===== config.mk =====
export PLATFORM = asap7
export DESIGN_NAME = countdown_timer_core
export DESIGN_NICKNAME = d
export VERILOG_FILES = /design/src/rtl/countdown_timer_core.sv
export SDC_FILE = /design/constraint.sdc
export NUM_CORES = 1
export LEC_CHECK = 0
export BUFFER_PORTS_ARGS = -buffer_cell BUFx4_ASAP7_75t_R
export CAP_MARGIN = 20
export CORE_ASPECT_RATIO = 1.4
export CORE_UTILIZATION = 46
export CORNER = BC
export DETAILED_ROUTE_END_ITERATION = 8
export GPL_ROUTABILITY_DRIVEN = 0
export MAX_ROUTING_LAYER = M5
export PLACE_DENSITY = 0.71
export SLEW_MARGIN = 10
export SYNTH_ARGS = -nofsm -noshare
export SYNTH_HDL_FRONTEND = slang
export SYNTH_SLANG_ARGS = --single-unit

===== constraint.sdc =====
# times in ps, capacitances in fF
create_clock -name i_clk -period 300 [get_ports i_clk]
set_clock_uncertainty 5 [all_clocks]
set_input_delay 60 -clock i_clk [delete_from_list [all_inputs] [get_ports i_clk]]
set_output_delay 60 -clock i_clk [all_outputs]
set_load 0.5 [all_outputs]

===== src/rtl/countdown_timer_core.sv =====
// countdown_timer_core: MM:SS BCD countdown / count-up timer engine with debounced buttons,
// saturating preset editing, pause and a blinking finish indication.
module countdown_timer_core #(
    parameter int CLK_HZ       = 50000000,
    parameter int DEBOUNCE_CYC = 1000000,
    parameter int LED_W        = 8
) (
    input  logic             i_clk,
    input  logic             i_rst_n,
    input  logic             i_btn_inc,
    input  logic             i_btn_dec,
    input  logic             i_btn_start,
    input  logic             i_btn_clr,
    input  logic [1:0]       i_digit_sel,
    input  logic             i_mode_up,
    output logic [1:0]       o_state,
    output logic [3:0]       o_cur_m1,
    output logic [3:0]       o_cur_m0,
    output logic [3:0]       o_cur_s1,
    output logic [3:0]       o_cur_s0,
    output logic [3:0]       o_pre_m1,
    output logic [3:0]       o_pre_m0,
    output logic [3:0]       o_pre_s1,
    output logic [3:0]       o_pre_s0,
    output logic             o_tick,
    output logic             o_done,
    output logic [LED_W-1:0] o_led
);
    localparam int PW = $clog2(CLK_HZ + 1);
    localparam int DW = $clog2(DEBOUNCE_CYC + 1);
    localparam logic [PW-1:0] SEC_LAST  = PW'(CLK_HZ - 1);
    localparam logic [PW-1:0] HALF_LAST = PW'(CLK_HZ / 2 - 1);
    localparam logic [DW-1:0] DB_LAST   = DW'(DEBOUNCE_CYC - 1);

    typedef enum logic [1:0] {SET, RUN, PAUSE, DONE} state_t;

    state_t        r_state, w_next;
    logic [3:0]    w_btn, r_s1, r_s2, r_db, w_p;
    logic [DW-1:0] r_dcnt [4];
    logic [15:0]   r_pre, r_cur, w_cur;
    logic [PW-1:0] r_psc;
    logic          r_up, r_phase, w_fin, w_tick;
    logic          w_inc, w_dec, w_start, w_clr;

    // Add/subtract one unit at digit pos with ripple carry/borrow; overflow saturates at 99:59 / 00:00.
    function automatic logic [15:0] bcd_step(input logic [15:0] v, input logic [1:0] pos, input logic up);
        logic [15:0] r;
        logic [3:0]  lim;
        logic        c;
        r = v;
        c = 1'b1;
        for (int k = 0; k < 4; k++) begin
            lim = (k == 1) ? 4'd5 : 4'd9;
            if (k >= int'(pos) && c) begin
                if (r[4*k +: 4] == (up ? lim : 4'd0))
                    r[4*k +: 4] = up ? 4'd0 : lim;
                else begin
                    r[4*k +: 4] = up ? r[4*k +: 4] + 4'd1 : r[4*k +: 4] - 4'd1;
                    c = 1'b0;
                end
            end
        end
        return c ? (up ? 16'h9959 : 16'h0000) : r;
    endfunction

    assign w_btn = {i_btn_clr, i_btn_start, i_btn_dec, i_btn_inc};

    always_ff @(posedge i_clk or negedge i_rst_n)
        if (!i_rst_n) begin
            r_s1 <= '0;
            r_s2 <= '0;
            r_db <= '0;
            for (int k = 0; k < 4; k++) r_dcnt[k] <= '0;
        end else begin
            r_s1 <= w_btn;
            r_s2 <= r_s1;
            for (int k = 0; k < 4; k++)
                if (r_s2[k] == r_db[k]) r_dcnt[k] <= '0;
                else if (r_dcnt[k] == DB_LAST) begin
                    r_dcnt[k] <= '0;
                    r_db[k]   <= r_s2[k];
                end else r_dcnt[k] <= r_dcnt[k] + 1'b1;
        end

    always_comb begin
        w_p = '0;
        for (int k = 0; k < 4; k++) w_p[k] = r_s2[k] & ~r_db[k] & (r_dcnt[k] == DB_LAST);
    end

    assign {w_clr, w_start, w_dec, w_inc} = w_p;
    assign w_fin  = r_up ? (r_cur == r_pre) : (r_cur == 16'h0000);
    assign w_tick = (r_state == RUN) && (r_psc == SEC_LAST) && !w_clr && !w_fin;
    assign w_cur  = (r_state == SET) ? (i_mode_up ? 16'h0000 : r_pre) : r_cur;

    always_comb begin
        w_next = r_state;
        if (w_clr) w_next = SET;
        else
            case (r_state)
                SET:     if (w_start) w_next = RUN;
                RUN:     if (w_fin) w_next = DONE; else if (w_start) w_next = PAUSE;
                PAUSE:   if (w_start) w_next = RUN;
                default: w_next = DONE;
            endcase
    end

    always_ff @(posedge i_clk or negedge i_rst_n)
        if (!i_rst_n) r_state <= SET;
        else r_state <= w_next;

    // The prescaler doubles as the half-second blink counter once DONE is reached.
    always_ff @(posedge i_clk or negedge i_rst_n)
        if (!i_rst_n) begin
            r_pre   <= '0;
            r_cur   <= '0;
            r_psc   <= '0;
            r_up    <= 1'b0;
            r_phase <= 1'b0;
        end else if (w_clr) begin
            r_psc   <= '0;
            r_phase <= 1'b0;
        end else
            case (r_state)
                SET:
                    if (w_start) begin
                        r_up  <= i_mode_up;
                        r_cur <= w_cur;
                        r_psc <= '0;
                    end else if (w_inc ^ w_dec) r_pre <= bcd_step(r_pre, i_digit_sel, w_inc);
                RUN:
                    if (w_fin) begin
                        r_psc   <= '0;
                        r_phase <= 1'b1;
                    end else if (w_tick) begin
                        r_psc <= '0;
                        r_cur <= bcd_step(r_cur, 2'd0, r_up);
                    end else r_psc <= r_psc + 1'b1;
                DONE:
                    if (r_psc == HALF_LAST) begin
                        r_psc   <= '0;
                        r_phase <= ~r_phase;
                    end else r_psc <= r_psc + 1'b1;
                default: ;
            endcase

    assign o_state = r_state;
    assign {o_cur_m1, o_cur_m0, o_cur_s1, o_cur_s0} = w_cur;
    assign {o_pre_m1, o_pre_m0, o_pre_s1, o_pre_s0} = r_pre;
    assign o_tick  = w_tick;
    assign o_done  = (r_state == DONE);
    assign o_led   = {LED_W{r_phase}};
endmodule


==> results of run 1 <==
## synthesized netlist by cell type, drive strengths merged (2+ instances only)
cell type and count:
AO22 4, FA 8, AO221 2, AND4 30
AO21 39, XOR2 20, OA31 3, BUF 65
OA211 9, NOR2 34, AOI21 10, DFFASRHQN 154
OR5 20, OAI21 48, AO32 4, AND2 47
AND3 105, OA21 42, NOR3 5, OR4 27
XNOR2 38, NAND3 5, OR3 76, NAND2 100
OR2 40, INV 86, AOI211 2, OAI22 2
AND5 10, AO31 2
## per-stage QoR
step | hold WS (ps) | instance area [um^2] | util [%]
after CTS | 1.59 | 175 | 56.6
after global placement | 26.1 | 168 | 54.2
final | 4.39 | 176 | 56.9
after detailed placement | 26.1 | 168 | 54.2
after global routing | 0.0926 | 176 | 56.9
after floorplan | 25.8 | 151 | -
## state kept, by name, summed over array words and instances, names as in the netlist
register	count
r_cur	16
r_up	1
r_psc	26
r_db	4
r_dcnt	80
r_pre	16
r_phase	1
o_state	2
r_s1	4
r_s2	4
## power groups by stage
stage               Sequential (mW)  Combinational (mW)  Clock, mW
floorplan                     0.469              0.0501          0
global placement              0.465              0.0893          0
detailed placement            0.465              0.0896          0
CTS                           0.455              0.0910      0.755
global route                  0.454              0.0979      0.780
finish                        0.455              0.0919      0.746
## cell type report
class,instances,area [um^2]
Tie cell,154,6.74
Tap cell,154,4.49
Clock inverter,10,1.17
Inverter,86,3.82
Clock buffer,22,4.30
Multi-Input combinational cell,740,77.8
Fill cell,1621,133
Timing Repair Buffer,211,19.7
Sequential cell,154,58.4
## logic make-up (layout without fill, tap and decap cells)
logic type                 after synthesis  after routing  share of synthesized area [%]
other                                    1            154                         0.0304
DFF                                    154            154                           40.6
AOI/OAI and AO/OA                      174            174                           13.7
adders and majority gates                9              9                           1.23
xor gates and xnor gates                58             58                           6.48
buffers and inverters                  151            329                           5.96
and+or+nand+nor                        499            499                           32.0
## placed cells by master (no fill, tap or decap), types with 4 or more instances in the layout
| master | synthesis | routed |
|---|---|---|
| BUFx3 | 5 | 146 |
| NAND2x1 | 100 | 97 |
| AND5x1 | 10 | 10 |
| AO21x1 | 39 | 38 |
| BUFx6f | 0 | 9 |
| FAx1 | 8 | 8 |
| AOI21x1 | 10 | 10 |
| AND2x4 | 0 | 4 |
| BUFx2 | 60 | 4 |
| AO22x1 | 4 | 4 |
| BUFx8 | 0 | 4 |
| OR4x1 | 27 | 26 |
| NOR2x1 | 34 | 34 |
| XNOR2x2 | 36 | 36 |
| INVx1 | 86 | 85 |
| BUFx4 | 0 | 52 |
| OR3x1 | 75 | 72 |
| DFFASRHQNx1 | 154 | 154 |
| INVx5 | 0 | 7 |
| OAI21x1 | 48 | 48 |
| OR2x2 | 40 | 38 |
| OR3x2 | 1 | 4 |
| BUFx10 | 0 | 16 |
| XOR2x2 | 20 | 20 |
| NAND3x1 | 5 | 4 |
| OA211x2 | 9 | 9 |
| OA21x2 | 42 | 42 |
| OR5x1 | 20 | 19 |
| AND4x1 | 30 | 29 |
| AO32x1 | 4 | 4 |
| AND3x1 | 105 | 102 |
| NOR3x1 | 5 | 5 |
| TIEHIx1 | 1 | 154 |
| AND2x2 | 47 | 43 |
## layer usage
metal | wire, um | GRT usage (%) | vias up | share of wire, %
M7 | 0 | - | - | 0
M6 | 0 | - | 0 | 0
M5 | 66 | 2.41 | 0 | 2.3
M4 | 215 | 1.98 | 61 | 7.5
M3 | 1540 | 19.4 | 490 | 54
M2 | 1030 | 20.4 | 5814 | 36
M1 | - | - | 4080 | -
## repair_timing
item	in CTS	in global routing
gates resized for setup	7	12
endpoints found under the setup margin	20	28
setup buffers	17	7
endpoints found under the hold margin	4	0
hold buffers	4	0
pin swaps	6	22
## worst max path at each step
stage	start	to	slack, ps	cells after the start
floorplan	r_dcnt[1]$_DFF_PN0_	r_psc[22]$_DFFE_PN0P_	-22	11
global placement	r_dcnt[64]$_DFF_PN0_	r_pre[10]$_DFFE_PN0P_	4	10
detailed placement	r_dcnt[64]$_DFF_PN0_	r_pre[10]$_DFFE_PN0P_	2	10
CTS	r_psc[17]$_DFFE_PN0P_	o_tick	-7	6
global route	r_psc[23]$_DFFE_PN0P_	o_tick	-16	6
finish	r_psc[23]$_DFFE_PN0P_	o_tick	-5	6
==> impl_metrics.ini, run 1 <==
[timing]
tightestPinTransition_ps = 113
grt_setup_unrepaired = true
setup-tns-final_ps = -5.50
hold_viol_final = 0
period_needed_ps = 305
timing.final.ws_setup_ps = -5.50
fmax_mhz = 3270
slew_viol_final = 0
period_share_pct = 102
maxSlewHeadroom_pct = 64.7
setup_viol = 1

[critical_path]
critical_path_class = flip-flop to primary output
reg2reg_setup_slack_ps = 3
crit_top_cell = OR4x1
cp.required_ps = 235
slowest_stage = DFFASRHQNx1
r2r_start = r_dcnt[23]$_DFF_PN0_
critPathMaxFanout = 3
end_kind = primary output
rr_endpoint = r_dcnt[39]$_DFF_PN0_
arrival_ps = 241
r2r_cells = 9
critical_path_buf_inv_count = 1
worst_setup_path_start_kind = flip-flop
crit_path_max_incr_delay_ps = 44
crit_path_cell_trace = OR4x1 > OR4x1 > OR4x1 > AO31x2 > NOR2x1 > BUFx4f
crit_family = simple AND/OR/NAND/NOR gates

[detailed_routing]
first_pass_iters = 4
drc = 0
drt_iter0_markers = 178
wl_per_cell_um = 1.86
viasPerCell = 6.82
routed-via-count = 10400
ant_nets = 0
totalWireLength_mm = 2.85

[cts]
cts_num_sinks = 154
cts_tree = built
worstSkewPairLatency_ps = 67
cts_buffer_depth = 2
cts-htree-levels = 4
clk_pin_slew_worst_paths_ps = 12
cts-root-buf = BUFx4
cts_made_buffers = 17

[logic_synthesis]
syn_inst = 1046
synth_top_cell_area_share_pct = 40.6
seq_area_frac_synth_pct = 40.6
async_reset_ff_share_pct = 100
ys_warn_count = 1
avgSynthCellArea_um2 = 0.138
syn_area_um2 = 144
synth_ff_type = DFFASRHQNx1
synth.distinct_cells = 42
synth_area_leaders = DFFASRHQNx1 41%, AND3x1 6.4%, NAND2x1 6.1%, OR3x1 4.6%, XNOR2x2 4.0%
synth_top_area_cell = DFFASRHQNx1
synth_seq_cells = 154

[outcome]
outcome = finished with violations
violations = setup timing

[cells_and_area]
antenna_cells = 0
area_growth_pct = 22.5
instances_no_fill = 1531
drive_gt1_share_pct = 33.7
num-nets-final = 1381

[pwr]
power_density_nw_per_um2 = 7330
power_frac_comb_pct = 7.1
pwr-share-seq_pct = 35.2
ir_worst_vdd_uv = 4000
p_sw_uw = 389
power_mw = 1.29
clkPwrFrac_pct = 57.7
swShare_pct = 30.1
power_leakage_nw = 110
p_int_uw = 903

[die]
row_count = 77
ios = 53
die_x_um = 17.0
dieArea_um2 = 389
core-area_um2 = 310
start_util_pct = 46.5
die_h_um = 22.9

[worst_hold_path]
hold_class = input pin to async pin

[global_route]
grt_overflow = 0
grt_start_max_net_pins = 54
first_global_vias = 9671
grt_usage_pct = 11.8
grt_first_pass_wirelength_mm = 4.67

[placed_design]
dpl_worst_slack_ps = 2.37
dp.cells = 1471
hpwl_mm = 2.18
place.port_buffers = 52

[job]
drv_cap = 0
No activity file was read; power rests on OpenSTA's default activity.
==> run 2, diff against run 1 <==
Settings changed: BUFFER_PORTS_ARGS -buffer_cell BUFx4_ASAP7_75t_R to -buffer_cell BUFx2_ASAP7_75t_R.
==> run 2 against run 1 <==
  * The run still ends with setup timing unresolved
  * Setup slack improved by 1.2 ps
  * Utilization decreased by 0.15 points
  * Die area unchanged
  * Sequential share of layout area increased by 0.085 points
  * Largest power group unchanged
  * Wire length increased by 3.3%
  * Count of clock-buffer cells in the layout decreased by 2
  * Via count increased by 1.8%
  * Clock power decreased by 6.0%
  * Combinational power increased by 2.4%
  * Power decreased by 3.4%
==> impl_metrics.ini, run 2 (synthesis gave the netlist of run 1 again) <==
[detailed_routing]
viasPerCell = 6.85
wl_per_cell_um = 1.90
totalWireLength_mm = 2.94
drc = 0
drt_iter0_markers = 245
ant_nets = 0
routed-via-count = 10600
first_pass_iters = 4

[cells_and_area]
top_regs = r_dcnt x80, r_psc x26
area_growth_pct = 22.2
final_cell_mix = 163 x BUFx3, 154 x DFFASRHQNx1, 154 x TIEHIx1, 103 x AND3x1, 98 x NAND2x1
layout_commonest_cell = BUFx3
antenna_cells = 0
largest_register_ffs = 80
drive_gt1_share_pct = 34.4
top_register = r_dcnt
fillers = 1657
num-nets-final = 1401
finalCoreUtilization_pct = 56.8

[timing]
period_needed_ps = 304
setup_viol = 1
finalHoldWorstSlack_ps = 6.42
fmax_mhz = 3290
grt_setup_unrepaired = true
tightestPinTransition_ps = 155
slew_viol_final = 0
period_share_pct = 101
hold_viol_final = 0
maxSlewHeadroom_pct = 51.4
timing.final.ws_setup_ps = -4.29

[global_route]
grt_overflow = 0
first_global_vias = 10100
grt_usage_pct = 12.2
grt_first_pass_wirelength_mm = 4.77
grt_start_max_net_pins = 40

[outcome]
outcome = finished with violations
violations = setup timing

[pwr]
power_frac_comb_pct = 7.5
p_int_uw = 857
ir_worst_vdd_uv = 3760
power_leakage_nw = 110
pwr-share-seq_pct = 36.4
clkPwrFrac_pct = 56.1
power_density_nw_per_um2 = 7100
swShare_pct = 31.4
p_sw_uw = 392

[cts]
cts_num_sinks = 154
cts_made_buffers = 17
cts_buffer_depth = 2
clk_pin_slew_worst_paths_ps = 15
worstSkewPairLatency_ps = 67
cts_tree = built
cts-htree-levels = 4
cts-root-buf = BUFx4

[die]
ios = 53
die_h_um = 22.9
dieArea_um2 = 389
core-area_um2 = 310
row_count = 77
die_x_um = 17.0
start_util_pct = 46.5

[placed_design]
place.port_buffers = 52
hpwl_mm = 2.24

[critical_path]
critical_path_class = flip-flop to primary output
critPathMaxFanout = 4
arrival_ps = 239
cp.required_ps = 235
end_kind = primary output
worst_setup_path_start_kind = flip-flop

[job]
drv_cap = 0

[worst_hold_path]
hold_class = input pin to async pin
-- run 2: changes by cell type in the layout (fill, tap and decap cells not counted), moves of 3 or more --
cell,delta
BUFx2,+58
BUFx3,+17
INVx3,+3
BUFx8,-4
BUFx4,-51
-- run 2: critical path, stage by stage, from the launching register on --
cell and delay, ps:
DFFASRHQNx1 56, XNOR2x2 26, AND4x1 22, AND3x1 26
AO21x1 20, NOR2x1 10, BUFx3 13
-- run 2: worst paths after layout --
kind,startpoint,endpoint,slack (ps),cells after the start
setup / recovery,r_cur[3]$_DFFE_PN0P_,o_tick,-4,6
hold reg to reg,r_s1[3]$_DFF_PN0_,r_s2[3]$_DFF_PN0_,26,1
setup reg to reg,r_dcnt[22]$_DFF_PN0_,r_dcnt[39]$_DFF_PN0_,5,9
hold / removal,i_rst_n,r_db[3]$_DFFE_PN0P_,6,2
max in group asynchronous,i_rst_n,r_dcnt[5]$_DFF_PN0_,192,3
min in group i_clk,i_btn_start,r_s1[2]$_DFF_PN0_,13,3
-- run 2: layer usage --
metal	vias up	global-route usage [%]	routed length (um)
M6	0	-	0
M1	4117	-	-
M7	-	-	0
M4	62	2.10	194
M2	6028	19.6	1040
M3	423	20.9	1630
M5	0	2.76	76
-- run 2: cell type report --
type | count | area, um^2 | area share, %
Clock inverter | 12 | 1.31 | 0.746
Sequential cell | 154 | 58.4 | 33.2
Clock buffer | 20 | 3.75 | 2.13
Multi-Input combinational cell | 740 | 77.7 | 44.1
Tie cell | 154 | 6.74 | 3.83
Inverter | 86 | 3.82 | 2.17
Timing Repair Buffer | 231 | 19.8 | 11.3
Tap cell | 154 | 4.49 | 2.55
-- run 2: power by group through the flow --
| stage | Sequential [mW] | Combinational, mW | Clock [mW] |
|---|---|---|---|
| floorplan | 0.469 | 0.0501 | 0 |
| global placement | 0.465 | 0.0871 | 0 |
| detailed placement | 0.465 | 0.0877 | 0 |
| CTS | 0.455 | 0.0926 | 0.711 |
| global route | 0.454 | 0.100 | 0.737 |
| finish | 0.455 | 0.0941 | 0.701 |
-- run 2: timing repair --
item / 4_1_cts / 5_1_grt
setup buffers: 20 / 13
endpoints found under the setup margin: 12 / 21
hold buffers: 9 / 0
cloned: 1 / 0
endpoints found under the hold margin: 5 / 0
resized for setup: 4 / 9
pin swaps: 7 / 25
-- run 2: through the flow --
stage | TNS, ps | cells | instance area, um^2 | power, mW | setup slack (ps)
2_1_floorplan | -180 | 1199 | 151 | 0.519 | -22.2
3_3_place_gp | 0 | 1476 | 167 | 0.552 | 2.23
3_5_place_dp | -0.872 | 1476 | 167 | 0.553 | -0.872
4_1_cts | -5.68 | 1538 | 174 | 1.26 | -5.68
5_1_grt | -14.8 | 1551 | 176 | 1.29 | -13.6
6_report | -4.29 | 1551 | 176 | 1.25 | -4.29
==> run 3, diff against run 2 <==
Settings changed: PLACE_DENSITY 0.71 to 0.69, SETUP_SLACK_MARGIN set to 15.0, TNS_END_PERCENT set to 20.
Clock period 300 ps to 323 ps, I/O delays scaled along.
==> run 3 against run 2 <==
  * The flow now finishes without violations
  * Final area shrank 3.5%
  * Sequential share of layout area grew 1.2 points
  * Critical path depth is the same
  * Wire length shrank 5.3%
  * Combinational power shrank 14%
==> impl_metrics.ini, run 3 (synthesis gave the netlist of run 1 again) <==
[cells_and_area]
num-nets-final = 1333
area_growth_pct = 17.9
antenna_cells = 0
design_area_um2 = 170
top_register = r_dcnt
top_regs = r_dcnt x80, r_psc x26
final_cell_mix = 154 x DFFASRHQNx1, 154 x TIEHIx1, 103 x AND3x1, 103 x BUFx3, 100 x NAND2x1
largest_register_ffs = 80
drive_gt1_share_pct = 30.7

[global_route]
grt_start_max_net_pins = 44
grt_overflow = 0
grt_first_pass_wirelength_mm = 4.54
first_global_vias = 9440
grt_usage_pct = 11.5

[timing]
tightestPinTransition_ps = 111
timing.final.ws_setup_ps = 17.1
fmax_mhz = 3270
slew_viol_final = 0
hold_viol_final = 0
maxSlewHeadroom_pct = 65.2
period_needed_ps = 306
grt_setup_unrepaired = true
finalHoldWorstSlack_ps = 6.16
setup_viol = 0
setup-tns-final_ps = 0
period_share_pct = 94.7

[die]
dieArea_um2 = 389
row_count = 77
ios = 53
die_h_um = 22.9
die_x_um = 17.0
core-area_um2 = 310
start_util_pct = 46.5

[worst_hold_path]
hold_class = input pin to flip-flop
hold_depth = 2
min-delay-start = i_btn_clr

[placed_design]
hpwl_mm = 2.10
dpl_worst_slack_ps = 4.66
place.port_buffers = 52
placed_area_um2 = 160

[detailed_routing]
route.m4.wl_um = 190
first_pass_iters = 4
viasPerCell = 6.96
m2Wirelength_mm = 1.05
dr_wl_m3_mm = 1.49
totalWireLength_mm = 2.79
ant_nets = 0
wl_per_cell_um = 1.88
drc = 0
drt_iter0_markers = 227
routed-via-count = 10300

[critical_path]
cp.required_ps = 253
startpoint = r_cur[10]$_DFFE_PN0P_
worst_setup_path_start_kind = flip-flop
r2r_cells = 8
arrival_ps = 236
critPathMaxFanout = 10
end_kind = primary output
critical_path_class = flip-flop to primary output
r2r_start = r_dcnt[23]$_DFF_PN0_

[pwr]
ir_worst_vdd_uv = 4640
power_mw = 1.18
power_density_nw_per_um2 = 6940
power_leakage_nw = 99.6

[job]
drv_cap = 0

[cts]
cts-root-buf = BUFx4
cts_made_buffers = 17
cts_num_sinks = 154
cts_buffer_depth = 2
clk_pin_slew_worst_paths_ps = 13
cts_tree = built
cts-htree-levels = 4
worstSkewPairLatency_ps = 64

[outcome]
outcome = complete, no violations
-- run 3: changes by cell type in the layout (fill, tap and decap cells not counted), moves of 2 or more --
cell	previous run	this run
AND2x2	44	47
AND2x4	3	0
BUFx2	62	54
BUFx3	163	103
BUFx6f	8	5
BUFx8	0	4
INVx3	5	2
INVx4	1	4
INVx5	6	2
NAND2x1	98	100
NAND2x2	2	0
OR3x1	71	73
OR3x2	5	3
-- run 3: where the power goes --
group	total (mW)	leakage, nW	switching (mW)	internal, mW
clock	0.673	4.59	0.289	0.384
sequential	0.423	15.7	0.00372	0.419
combinational	0.0812	79.3	0.0541	0.0270
total	1.18	99.6	0.347	0.830
-- run 3: final timing paths --
check,endpoint,slack [ps]
setup / recovery,o_tick,17
hold / removal,r_s1[3]$_DFF_PN0_,6
setup reg to reg,r_dcnt[39]$_DFF_PN0_,17
hold reg to reg,r_s2[1]$_DFF_PN0_,26
max in group asynchronous,r_dcnt[65]$_DFF_PN0_,227
min in group asynchronous,r_psc[11]$_DFFE_PN0P_,8
-- run 3: per-stage QoR --
step | utilization [%] | std cells
after floorplan | - | 1199
after global placement | 51.8 | 1409
after detailed placement | 51.8 | 1409
after CTS | 54.3 | 1465
after global routing | 54.8 | 1481
final | 54.8 | 1481
-- run 3: routing by layer --
layer / GRT usage (%) / share of wire (%) / vias up
M1: - / - / 3980
M2: 20.3 / 37 / 5853
M3: 18.6 / 53 / 419
M4: 1.75 / 6.8 / 50
M5: 2.44 / 2.2 / 0
M6: - / 0 / 0
M7: - / 0 / -
-- run 3: final cells by class --
class	instances	area, um^2
fillers	1670	140
inverters	86	3.82
multi-input cells	740	77.3
flip-flops and latches	154	58.4
clock inverters	8	0.933
tie cells	154	6.74
repair buffers	163	13.8
well taps	154	4.49
clock buffers	22	4.30
-- run 3: timing repair --
action                                  in CTS  in global routing
setup buffers                               22                 16
hold buffers                                 4                  0
pin swaps                                   10                 13
endpoints found under the setup margin      19                 31
hold endpoints to repair                     4                  0
gates resized for setup                      9                  5
-- run 3: critical path, cell delays in order, from the launching register on --
cell and delay [ps]:
DFFASRHQNx1 47, BUFx4f 23, OA222x2 28, AND4x1 29, AO21x1 19, NOR2x1 11, BUFx3 13
